File: src/rtl/adder_bk_pipe_pkg.sv
// Shared types and helpers for the Brent-Kung adder family.
package adder_pkg;

  localparam int WIDTH_MIN = 4;
  localparam int WIDTH_MAX = 64;

  // Prefix-cell signal pair: group propagate / group generate.
  typedef struct packed {
    logic p;
    logic g;
  } pg_t;

  // Level counts of the Brent-Kung tree.
  typedef struct packed {
    int unsigned up;
    int unsigned dn;
  } bk_lvl_t;

  // Up-sweep spans log2(w) levels; the down-sweep needs one fewer.
  function automatic bk_lvl_t bk_levels(input int unsigned w);
    bk_lvl_t r;
    r.up = $clog2(w);
    r.dn = r.up - 1;
    return r;
  endfunction

endpackage

File: src/rtl/adder_bk_pipe_tree.sv
// Brent-Kung carry tree, split so a register can sit between the sweeps.

// Black cell: combines two (G,P) groups into one.
module black_cell
  import adder_pkg::*;
(
  input  pg_t hi_i,
  input  pg_t lo_i,
  output pg_t pg_o
);
  assign pg_o.g = hi_i.g | (hi_i.p & lo_i.g);
  assign pg_o.p = hi_i.p & lo_i.p;
endmodule

// Gray cell: generate-only combine, used where the group reaches bit 0.
module gray_cell
  import adder_pkg::*;
(
  input  pg_t  hi_i,
  input  logic lo_g_i,
  output logic g_o
);
  assign g_o = hi_i.g | (hi_i.p & lo_g_i);
endmodule

// Purely combinational tree. up_o are the power-of-two span groups; the
// down-sweep consumes grp_i (up_o, optionally registered) and produces
// every carry c[i] = G[i:0] (carry-in already folded into bit 0).
module carry_tree_bk_n
  import adder_pkg::*;
#(
  parameter int WIDTH = 32
) (
  input  pg_t  [WIDTH-1:0] pg_i,
  output pg_t  [WIDTH-1:0] up_o,
  input  pg_t  [WIDTH-1:0] grp_i,
  output logic [WIDTH-1:0] c_o
);
  localparam bk_lvl_t LV = bk_levels(WIDTH);
  localparam int UP = int'(LV.up);
  localparam int DN = int'(LV.dn);

  // Up-sweep: at level l, bit i with (i+1) a multiple of 2^l absorbs the
  // group ending 2^(l-1) bits below it.
  for (genvar l = 0; l <= UP; l++) begin : g_up
    pg_t [WIDTH-1:0] n;
    if (l == 0) begin : g_in
      assign n = pg_i;
    end else begin : g_lvl
      localparam int S = 1 << (l - 1);
      for (genvar i = 0; i < WIDTH; i++) begin : g_bit
        if (((i + 1) % (2 * S)) == 0) begin : g_blk
          black_cell u_cell (
            .hi_i (g_up[l-1].n[i]),
            .lo_i (g_up[l-1].n[i-S]),
            .pg_o (n[i])
          );
        end else begin : g_pass
          assign n[i] = g_up[l-1].n[i];
        end
      end
    end
  end
  assign up_o = g_up[UP].n;

  // Down-sweep: fill the mid-span carries from the widest span downwards.
  // The hi operand is never touched by an earlier down level, so it is
  // taken straight from grp_i.
  for (genvar j = 0; j <= DN; j++) begin : g_dn
    logic [WIDTH-1:0] g;
    if (j == 0) begin : g_in
      for (genvar i = 0; i < WIDTH; i++) begin : g_bit
        assign g[i] = grp_i[i].g;
      end
    end else begin : g_lvl
      localparam int S = 1 << (UP - j - 1);
      for (genvar i = 0; i < WIDTH; i++) begin : g_bit
        if ((i >= 2 * S) && (((i + 1) % (2 * S)) == S)) begin : g_gry
          gray_cell u_cell (
            .hi_i   (grp_i[i]),
            .lo_g_i (g_dn[j-1].g[i-S]),
            .g_o    (g[i])
          );
        end else begin : g_pass
          assign g[i] = g_dn[j-1].g[i];
        end
      end
    end
  end
  assign c_o = g_dn[DN].g;

endmodule

File: src/rtl/adder_bk_pipe.sv
// Pipelined Brent-Kung adder/subtractor with valid/ready flow control.
module adder_bk_pipe
  import adder_pkg::*;
#(
  parameter int WIDTH   = 32,
  parameter int REG_MID = 1,
  parameter int TAG_W   = 4
) (
  input  logic             clk_i,
  input  logic             rst_i,
  input  logic             valid_i,
  output logic             ready_o,
  input  logic [WIDTH-1:0] a_i,
  input  logic [WIDTH-1:0] b_i,
  input  logic             carry_i,
  input  logic             sub_i,
  input  logic [TAG_W-1:0] tag_i,
  output logic             valid_o,
  input  logic             ready_i,
  output logic [WIDTH-1:0] sum_o,
  output logic             carry_o,
  output logic             ovf_o,
  output logic [TAG_W-1:0] tag_o
);
  localparam int LAT = 2 + REG_MID;

  if (WIDTH < WIDTH_MIN || WIDTH > WIDTH_MAX || (WIDTH & (WIDTH - 1)) != 0
      || TAG_W < 1) begin : g_bad_param
    $error("adder_bk_pipe: WIDTH must be a power of two in 4..64, TAG_W >= 1");
  end

  // ---------------- valid / enable chain ----------------
  logic [LAT-1:0] vld_pipe_q, vld_pipe_d, vld_in, en, ld;

  assign vld_in = {vld_pipe_q[LAT-2:0], valid_i};

  // A stage may advance when the output drains or any stage at or after it
  // is empty; this is the unrolled form of en[k] = !v[k] | en[k+1].
  for (genvar k = 0; k < LAT; k++) begin : g_en
    assign en[k] = ready_i | ~(&vld_pipe_q[LAT-1:k]);
  end

  assign ld         = en & vld_in;
  assign vld_pipe_d = (en & vld_in) | (~en & vld_pipe_q);
  assign ready_o    = en[0];
  assign valid_o    = vld_pipe_q[LAT-1];

  // Valid shift register, cleared on reset so in-flight beats vanish.
  always_ff @(posedge clk_i or posedge rst_i) begin
    if (rst_i) vld_pipe_q <= '0;
    else       vld_pipe_q <= vld_pipe_d;
  end

  // ---------------- stage 0 ----------------
  logic [WIDTH-1:0] b_e, p_d, g_d;
  logic             cin_d;

  // Operand conditioning; carry-in folded into the bit-0 generate.
  always_comb begin
    b_e   = sub_i ? ~b_i : b_i;
    cin_d = sub_i | carry_i;
    p_d   = a_i ^ b_e;
    g_d   = a_i & b_e;
    g_d[0] = g_d[0] | (p_d[0] & cin_d);
  end

  logic [WIDTH-1:0] s0_p_q, s0_g_q;
  logic             s0_cin_q;
  logic [TAG_W-1:0] s0_tag_q;

  // Input register.
  always_ff @(posedge clk_i or posedge rst_i) begin
    if (rst_i) begin
      s0_p_q   <= '0;
      s0_g_q   <= '0;
      s0_cin_q <= 1'b0;
      s0_tag_q <= '0;
    end else if (ld[0]) begin
      s0_p_q   <= p_d;
      s0_g_q   <= g_d;
      s0_cin_q <= cin_d;
      s0_tag_q <= tag_i;
    end
  end

  // ---------------- prefix tree ----------------
  pg_t  [WIDTH-1:0] s0_pg, up_pg, mid_pg;
  logic [WIDTH-1:0] carry;
  logic [WIDTH-1:0] mid_p;
  logic             mid_cin;
  logic [TAG_W-1:0] mid_tag;

  for (genvar i = 0; i < WIDTH; i++) begin : g_pg
    assign s0_pg[i].p = s0_p_q[i];
    assign s0_pg[i].g = s0_g_q[i];
  end

  carry_tree_bk_n #(.WIDTH(WIDTH)) u_tree (
    .pg_i  (s0_pg),
    .up_o  (up_pg),
    .grp_i (mid_pg),
    .c_o   (carry)
  );

  if (REG_MID != 0) begin : g_mid
    pg_t  [WIDTH-1:0] s1_grp_q;
    logic [WIDTH-1:0] s1_p_q;
    logic             s1_cin_q;
    logic [TAG_W-1:0] s1_tag_q;

    // Mid-tree register: up-sweep groups plus the stage-0 sideband.
    always_ff @(posedge clk_i or posedge rst_i) begin
      if (rst_i) begin
        s1_grp_q <= '0;
        s1_p_q   <= '0;
        s1_cin_q <= 1'b0;
        s1_tag_q <= '0;
      end else if (ld[1]) begin
        s1_grp_q <= up_pg;
        s1_p_q   <= s0_p_q;
        s1_cin_q <= s0_cin_q;
        s1_tag_q <= s0_tag_q;
      end
    end

    assign mid_pg  = s1_grp_q;
    assign mid_p   = s1_p_q;
    assign mid_cin = s1_cin_q;
    assign mid_tag = s1_tag_q;
  end else begin : g_nomid
    assign mid_pg  = up_pg;
    assign mid_p   = s0_p_q;
    assign mid_cin = s0_cin_q;
    assign mid_tag = s0_tag_q;
  end

  // ---------------- output stage ----------------
  logic [WIDTH-1:0] sum_d;
  logic             carry_d, ovf_d;

  // Sum and flags: carry into bit i is c[i-1], or c_in for bit 0.
  always_comb begin
    sum_d   = mid_p ^ {carry[WIDTH-2:0], mid_cin};
    carry_d = carry[WIDTH-1];
    ovf_d   = carry[WIDTH-1] ^ carry[WIDTH-2];
  end

  // Output register; holds while stalled because ld is low.
  always_ff @(posedge clk_i or posedge rst_i) begin
    if (rst_i) begin
      sum_o   <= '0;
      carry_o <= 1'b0;
      ovf_o   <= 1'b0;
      tag_o   <= '0;
    end else if (ld[LAT-1]) begin
      sum_o   <= sum_d;
      carry_o <= carry_d;
      ovf_o   <= ovf_d;
      tag_o   <= mid_tag;
    end
  end

endmodule
File: config.mk
export PLATFORM = asap7
export DESIGN_NAME = adder_bk_pipe
export DESIGN_NICKNAME = d
export VERILOG_FILES = /design/src/rtl/adder_bk_pipe_pkg.sv /design/src/rtl/adder_bk_pipe_tree.sv /design/src/rtl/adder_bk_pipe.sv
export SDC_FILE = /design/constraint.sdc
export NUM_CORES = 1
export LEC_CHECK = 0
export ABC_AREA = 0
export BUFFER_PORTS_ARGS = -buffer_cell BUFx3_ASAP7_75t_R
export CAP_MARGIN = 20
export CORE_AREA = 2 2 21 21.2
export CORNER = WC
export DETAILED_ROUTE_END_ITERATION = 10
export DIE_AREA = 0 0 23 23.2
export GPL_TIMING_DRIVEN = 0
export HOLD_SLACK_MARGIN = 12.0
export PLACE_DENSITY = 0.57
export SETUP_SLACK_MARGIN = 2.0
export SYNTH_ARGS = -nofsm -noshare
export SYNTH_HDL_FRONTEND = slang
export SYNTH_SLANG_ARGS = --single-unit
File: constraint.sdc
# times in ps, capacitances in fF
create_clock -name clk_i -period 1400 [get_ports clk_i]
set_input_delay 210 -clock clk_i [delete_from_list [all_inputs] [get_ports clk_i]]
set_output_delay 210 -clock clk_i [all_outputs]
set_load 2 [all_outputs]
==> metrics.cfg, run 1 <==
[status]
status=finished, final reports clean

[route]
wl_microns=3000
firstDrtPassIters=4
ant_nets=0
drt-initial-drc-count=129
drc=0
via_per_inst=6.39
wl_per_cell_microns=2.21
vias=8648

[final_layout]
antenna_cells=0
layout.cells.non_filler=1354
drive_gt1_frac=0.423
final_util=0.478
num-fill-cells=1916
fin_nets=1276
syn_to_final_growth_pct=20.3

[timing]
fin_crit_sh=0.434
setup_viol=0
skew_ps=9.74
rsz0062_at_grt=no
slew_violations=0
maxSlewHeadroom=0.596
worstMarginPinSlew_ps=129
period_minus_slack_ps=607
hold_viol=0
fmax_ghz=1.65

[clocking]
root_buffer=BUFx4
post_cts_resized=0
htree_levels=4
holdBufCountCts=0
cts.sinks=190
numCtsBuffers=17
cts_tree=done
clockBufferDepth=2
cts_setup_buffers=0
clkSlewWorstSetupHoldPaths_ps=25
clk-insertion-delay-late_ps=128

[grt]
grt_pass1_vias=7703
grt_max_degree=40
grt_use_total=0.0684
grt-ovfl-total=0
grt_pass1_wl_microns=4580

[critical_path]
r2r-start=vld_pipe_q[2]
crit_path_start=vld_pipe_q[2]
required_ps=1190
r2r_end=sum_o[16]
rr_worst_depth=5
rrSetupSlack_ps=945
crit_type=reg2out
endpoint_kind=output pin
critPathArrivalTime_ps=397
cp_max_fo=6
cp-start-kind=flip-flop

[place]
portBuffers=112
dpl.hpwl_microns=2430
post-place-cells=1323
gp_congestion=0.560

[die]
row_count=70
core_sq_um=357
die-height_microns=23.2
initial_core_util=0.398
die_area_sq_um=534
io_pins=114
die_w_microns=23

[yosys]
synth_area_sq_um=142
netlist_instances=877
synth_most_common_cell=DFFASRHQNx1
async_reset_ff_frac=1.00
synthTopCellsByArea=DFFASRHQNx1, OA21x2, AOI21x1
yosys-top-cells-count=DFFASRHQNx1, OA21x2, AOI21x1, INVx1, AND2x2
synth_top_area_share=0.507
synth_top_area_cell=DFFASRHQNx1
ys_seq_elements=190
synth_ff_type=DFFASRHQNx1
yosys_warnings=1
syn_area_per_cell_sq_um=0.162
synth_cell_types=29
ys_seq_area_frac=0.507

[hold_path]
hold_depth=1
hp-start=g_mid.s1_grp_q[11]
hold_class=reg2reg
min_to=g_mid.s1_grp_q[11]

[power_and_ir_drop]
power_density_nw_per_um2=2580
p_leak_nw=1570
irDropWorstVdd_uv=922

[flow_run]
max_cap_viol_count=0

-- layout make-up --
| type | count | area [sq um] | share of cell area |
|---|---|---|---|
| buffer | 46 | 4.68 | 0.0274 |
| clock buffer | 24 | 4.37 | 0.0256 |
| clock inverter | 7 | 0.627 | 0.00367 |
| inverter | 82 | 3.63 | 0.0212 |
| multi-input combinational | 558 | 61.7 | 0.361 |
| sequential | 190 | 72.0 | 0.422 |
| tap | 140 | 4.08 | 0.0239 |
| tie | 190 | 8.31 | 0.0486 |
| timing repair buffer | 117 | 11.4 | 0.0667 |
-- worst max path at each step --
stage / endpoint / slack [ps]
4_1_cts: ready_o / 787
2_1_floorplan: carry_o / 274
6_report: ready_o / 793
3_3_place_gp: s0_g_q[25] / -30
5_1_grt: ready_o / 770
3_5_place_dp: ready_o / 828
-- worst max-delay path, cell delays in order (launching register included) --
cell and delay [ps]:
DFFASRHQNx1 123, NOR3x2 59, NAND2x2 44, BUFx3 41
-- stage by stage --
step	hold WS (ps)	setup WS [ps]	total power, mW	TNS [ps]	area [sq um]
global route	84.0	770	0.459	0	171
CTS	81.8	787	0.446	0	171
global placement	81.2	-30.3	0.350	-3829	164
floorplan	78.6	274	0.308	0	150
detailed placement	82.0	828	0.350	0	166
finish	81.0	793	0.442	0	171
-- layout by cell type, fill, tap and decap left out, drive strengths merged --
master,netlist,layout
TIEHI,1,190
AO221,3,3
NOR3,2,2
XOR2,38,38
AND3,14,14
AO211,1,1
AO21,43,43
AND2,61,61
AOI21,82,82
XNOR2,57,57
OAI21,16,16
DFFASRHQN,190,190
INV,82,89
AO32,1,1
NOR2,34,34
OAI22,1,1
OR3,20,20
OA21,121,121
BUF,46,187
NAND2,49,49
OR2,8,8
OR4,7,7
-- per-layer routing --
| metal | share of wire | track usage | vias to the layer above | wire (microns) |
|---|---|---|---|---|
| M7 | 0 | 0 | - | 0 |
| M6 | 0 | 0 | 0 | 0 |
| M5 | 0.028 | 0.0171 | 0 | 84 |
| M4 | 0.076 | 0.0238 | 70 | 228 |
| M3 | 0.43 | 0.118 | 364 | 1280 |
| M2 | 0.47 | 0.179 | 4915 | 1400 |
| M1 | - | - | 3299 | - |
-- cells by family (layout without fill, tap and decap cells) --
kind of cell | Yosys count | after routing | synth area share
flops | 190 | 190 | 0.507
buf+inv | 128 | 276 | 0.0582
simple gates | 195 | 195 | 0.124
other cells | 1 | 190 | 0.000308
compound gates | 268 | 268 | 0.203
xor+xnor | 95 | 95 | 0.107
-- power by group --
group	leakage (nW)	total (mW)	switching, mW	internal [mW]
Sequential	477	0.189	0.0279	0.160
Clock	98.7	0.0964	0.0444	0.0519
Combinational	995	0.156	0.0668	0.0887
-- sequential cells by signal, summed over array words and instances, names as in the netlist --
register / flops
g_mid.s1_grp_q: 43
g_mid.s1_p_q: 32
s0_g_q: 32
s0_p_q: 32
sum_o: 32
g_mid.s1_tag_q: 4
s0_tag_q: 4
tag_o: 4
vld_pipe_q: 3
carry_o: 1
g_mid.s1_cin_q: 1
ovf_o: 1
s0_cin_q: 1
Power figures use the tool's default switching activity.
==> run 2: changes to the inputs <==
--- a/config.mk
+++ b/config.mk
@@ -14,7 +14,7 @@
 export DIE_AREA = 0 0 23 23.2
 export GPL_TIMING_DRIVEN = 0
 export HOLD_SLACK_MARGIN = 12.0
-export PLACE_DENSITY = 0.57
+export PLACE_DENSITY = 0.59
 export SETUP_SLACK_MARGIN = 2.0
 export SYNTH_ARGS = -nofsm -noshare
 export SYNTH_HDL_FRONTEND = slang
==> constraint.sdc (replaced) <==
# times in ps, capacitances in fF
create_clock -name clk_i -period 510 [get_ports clk_i]
set_input_delay 76.5 -clock clk_i [delete_from_list [all_inputs] [get_ports clk_i]]
set_output_delay 76.5 -clock clk_i [all_outputs]
set_load 2 [all_outputs]
==> run 2 against run 1 <==
  * Final area increased by 2.7%
  * Combinational power increased to 2.8 times the previous value
  * Core utilization increased by 1.3 points
  * Via count increased by 1.9%
  * Sequential share of layout area decreased by 1.1 points
  * Setup slack got worse by 760 ps
  * Flip-flop and latch count unchanged
  * Die area unchanged
  * Routed wire length decreased by 0.73%
  * Hold slack got worse by 63 ps
==> metrics.cfg, run 2 (synthesis results as in run 1) <==
[grt]
grt_pass1_wl_microns=4620
grt_max_degree=68
grt_pass1_vias=7934
grt-ovfl-total=0
grt_use_total=0.0688

[place]
gp_congestion=0.554
portBuffers=112
dpl.hpwl_microns=2380

[timing]
period_minus_slack_ps=477
rsz0062_at_grt=no
fmax_ghz=2.10
holdWs_ps=18.1
setup_viol=0
slew_violations=0
setup_tns_ps=0
worstMarginPinSlew_ps=154
hold_viol=0
skew_ps=10.9
maxSlewHeadroom=0.518
fin_crit_sh=0.935

[flow_run]
max_cap_viol_count=0

[final_layout]
fin_nets=1343
drive_gt1_frac=0.452
antenna_cells=0
syn_to_final_growth_pct=23.5
num-fill-cells=1896
largest_reg_flops=43
largest_register=g_mid.s1_grp_q
seq_area_sq_um=72.0
final_cell_mix=DFFASRHQNx1, TIEHIx1, OA21x2
multi_input_area_sq_um=61.7

[die]
row_count=70
die_w_microns=23
core_sq_um=357
initial_core_util=0.398
die-height_microns=23.2
die_area_sq_um=534
io_pins=114

[clocking]
cts.sinks=190
cts_tree=done
clk-insertion-delay-late_ps=130
clockBufferDepth=2
clkSlewWorstSetupHoldPaths_ps=28
root_buffer=BUFx4
numCtsBuffers=17
cts_setup_buffers=0
htree_levels=4

[critical_path]
cp_max_fo=6
crit_type=reg2out
cp-start-kind=flip-flop
critPathArrivalTime_ps=400
endpoint_kind=output pin
required_ps=434

[power_and_ir_drop]
p_leak_nw=1630
irDropWorstVdd_uv=2130
power_density_nw_per_um2=6970

[route]
firstDrtPassIters=3
via_per_inst=6.20
drt-initial-drc-count=141
ant_nets=0
vias=8808
wl_microns=2980
drc=0
wl_per_cell_microns=2.10

[hold_path]
hold_class=in2reg

[status]
status=finished, final reports clean

[run 2: cell count changes in the layout (fill, tap and decap cells not counted), sizes merged]
cell and delta:
BUF +66
[run 2: power by group]
part / switching [mW] / internal [mW] / total [mW]
clock: 0.123 / 0.149 / 0.272
sequential: 0.0766 / 0.440 / 0.518
combinational: 0.185 / 0.248 / 0.434
[run 2: final timing paths]
| kind | from | end | slack, ps | cells after the start |
|---|---|---|---|---|
| worst max-delay path | vld_pipe_q[2] | ready_o | 33 | 3 |
| worst min-delay path | b_i[8] | s0_g_q[8] | 18 | 4 |
| worst max register to register | vld_pipe_q[2] | sum_o[20] | 63 | 5 |
| worst min register to register | g_mid.s1_grp_q[19] | g_mid.s1_grp_q[19] | 81 | 1 |
| max in group asynchronous | rst_i | s0_p_q[20] | 262 | 6 |
| min in group asynchronous | rst_i | sum_o[3] | 19 | 4 |
[run 2: critical path, stage by stage (launching register included)]
cell	delay (ps)
DFFASRHQNx1	123
NOR3x2	59
NAND2x2	46
BUFx3	41
[run 2: what timing repair did]
action / 4_1_cts / 5_1_grt
hold buffers: 59 / 11
gates resized for setup: 0 / 0
endpoints found under the hold margin: 99 / 11
[run 2: layout make-up]
class / count / area share
timing repair buffer: 184 / 0.0899
sequential: 190 / 0.411
tie: 190 / 0.0474
buffer: 46 / 0.0267
clock buffer: 23 / 0.0258
multi-input combinational: 558 / 0.352
tap: 140 / 0.0233
clock inverter: 7 / 0.00341
inverter: 82 / 0.0210
[run 2: per-stage QoR]
step	worst slack (ps)	std cells	cell area (sq um)	power [mW]	util
after floorplan	105	1066	150	0.841	-
after global placement	6.18	1318	164	0.953	0.460
after detailed placement	59.0	1320	165	0.957	0.462
after CTS	29.2	1409	175	1.23	0.489
after global routing	10.5	1420	175	1.27	0.491
final	33.4	1420	175	1.22	0.491
[run 2: routing by layer]
| metal | up-vias | track usage | wire (microns) |
|---|---|---|---|
| M1 | 3432 | - | - |
| M2 | 4971 | 0.179 | 1390 |
| M3 | 337 | 0.121 | 1300 |
| M4 | 68 | 0.0223 | 213 |
| M5 | 0 | 0.0176 | 80 |
| M6 | 0 | 0 | 0 |
| M7 | - | 0 | 0 |
==> run 3: changes to the inputs <==
--- a/config.mk
+++ b/config.mk
@@ -14,7 +14,7 @@
 export DIE_AREA = 0 0 23 23.2
 export GPL_TIMING_DRIVEN = 0
 export HOLD_SLACK_MARGIN = 12.0
-export PLACE_DENSITY = 0.59
+export PLACE_DENSITY = 0.57
 export SETUP_SLACK_MARGIN = 2.0
 export SYNTH_ARGS = -nofsm -noshare
 export SYNTH_HDL_FRONTEND = slang
==> constraint.sdc (replaced) <==
# times in ps, capacitances in fF
create_clock -name clk_i -period 490 [get_ports clk_i]
set_input_delay 73.5 -clock clk_i [delete_from_list [all_inputs] [get_ports clk_i]]
set_output_delay 73.5 -clock clk_i [all_outputs]
set_load 2 [all_outputs]
==> run 3 against run 2 <==
  * Cell count is 0.77% higher
  * Sequential power rose by 4%
  * Largest power group unchanged
  * Via count is 1.8% higher
  * Register-to-register slack lost 18 ps
==> metrics.cfg, run 3 (synthesis results as in run 1) <==
[status]
status=finished, final reports clean

[route]
wl_microns=3030
wl_per_cell_microns=2.12
vias=8963
via_per_inst=6.26
drt-initial-drc-count=108
drc=0
ant_nets=0
firstDrtPassIters=3

[die]
row_count=70
initial_core_util=0.398
die_area_sq_um=534
io_pins=114
die-height_microns=23.2
core_sq_um=357
die_w_microns=23

[power_and_ir_drop]
power_density_nw_per_um2=7150
total_power_mw=1.27
irDropWorstVdd_uv=2330
p_leak_nw=1640

[final_layout]
drive_gt1_frac=0.457
largest_reg_flops=43
syn_to_final_growth_pct=24.9
final_cell_mix=DFFASRHQNx1, TIEHIx1, OA21x2
largest_register=g_mid.s1_grp_q
antenna_cells=0
fin_nets=1352
final_util=0.497
layout.cells.non_filler=1431

[timing]
worstMarginPinSlew_ps=115
skew_ps=9.86
final.setup.worst_slack_ps=19.7
maxSlewHeadroom=0.640
hold_viol=0
setup_tns_ps=0
setup_viol=0
fin_crit_sh=0.960
period_minus_slack_ps=470
rsz0062_at_grt=no
slew_violations=0
fmax_ghz=2.13

[critical_path]
slowest_delay_ps=121
rr_worst_depth=5
cp_top_family=flip-flops
cp-start-kind=flip-flop
crit_type=reg2out
crit_buf_inv=1
cp.depth=3
cp_max_fo=6
worstPathCellList=NOR3x2 -> NAND2x2 -> BUFx3
critPathArrivalTime_ps=397
endpoint_kind=output pin
required_ps=417
slowest_stage=DFFASRHQNx1

[clocking]
cts_tree=done
numCtsBuffers=17
clockBufferDepth=2
root_buffer=BUFx4
cts.sinks=190
clk-insertion-delay-late_ps=130
htree_levels=4
clkSlewWorstSetupHoldPaths_ps=29

[grt]
grt_max_degree=53
grt_pass1_vias=8137
grt_pass1_wl_microns=4670
grt-ovfl-total=0
grt_use_total=0.0693

[hold_path]
hold_class=in2reg
hold_depth=4

[place]
dp_slack_ps=38.2
dpl.hpwl_microns=2410
gp_congestion=0.563
portBuffers=112
post-place-cells=1321

[flow_run]
max_cap_viol_count=0

run 3: cell count changes in the layout (fill, tap and decap cells not counted):
| cell | before | now |
|---|---|---|
| BUFx10 | 20 | 16 |
| BUFx2 | 101 | 109 |
| BUFx24 | 2 | 3 |
| BUFx8 | 2 | 0 |
| CKINVDCx5p33 | 0 | 5 |
| CKINVDCx6p67 | 0 | 1 |
| INVx3 | 2 | 1 |
| INVx5 | 1 | 3 |
| INVx6 | 0 | 1 |
run 3: worst register-to-register path, delay by kind of cell, from the launching register on:
family                 cells  stage delay, ps
flip-flops                 1             121
buffers and inverters      2             136
AO/OA/AOI/OAI              1              43
AND/OR/NAND/NOR            2             112
run 3: through the flow:
stage                     hold WS [ps]  cell area (sq um)
after floorplan                   65.5                150
after global placement            81.1                164
after detailed placement          82.1                166
after CTS                         13.8                177
after global routing              11.7                177
final                             17.0                177
run 3: worst paths after layout:
path / from / end / slack, ps
max: vld_pipe_q[2] / ready_o / 20
min in group asynchronous: rst_i / sum_o[1] / 37
min: a_i[5] / s0_g_q[5] / 17
max reg2reg: vld_pipe_q[2] / sum_o[17] / 44
max in group asynchronous: rst_i / s0_p_q[25] / 261
min reg2reg: g_mid.s1_grp_q[51] / g_mid.s1_grp_q[51] / 81
run 3: timing repair:
action | CTS | global route
hold endpoints to repair | 87 | 4
setup endpoints to repair | 0 | 1
setup buffers | 0 | 2
resized for setup | 0 | 0
hold buffers | 72 | 4
run 3: power breakdown:
part / leakage [nW] / switching, mW / internal [mW]
sequential: 477 / 0.0800 / 0.458
combinational: 1070 / 0.193 / 0.261
clock: 95.5 / 0.148 / 0.128
total: 1640 / 0.421 / 0.847
run 3: area by class of cell:
class                   instances  area [sq um]
plain buffers                  46          4.68
clock buffers                  17          3.37
clock inverters                15          2.80
fillers                      1915           180
inverters                      82          3.69
multi-input cells             558          61.7
flip-flops and latches        190          72.0
well taps                     140          4.08
tie cells                     190          8.31
repair buffers                193          16.8
run 3: per-layer routing:
layer,vias up,track usage,routed length [microns]
M7,-,0,0
M6,0,0,0
M3,320,0.124,1330
M5,0,0.0167,80
M4,65,0.0217,197
M1,3452,-,-
M2,5126,0.179,1430
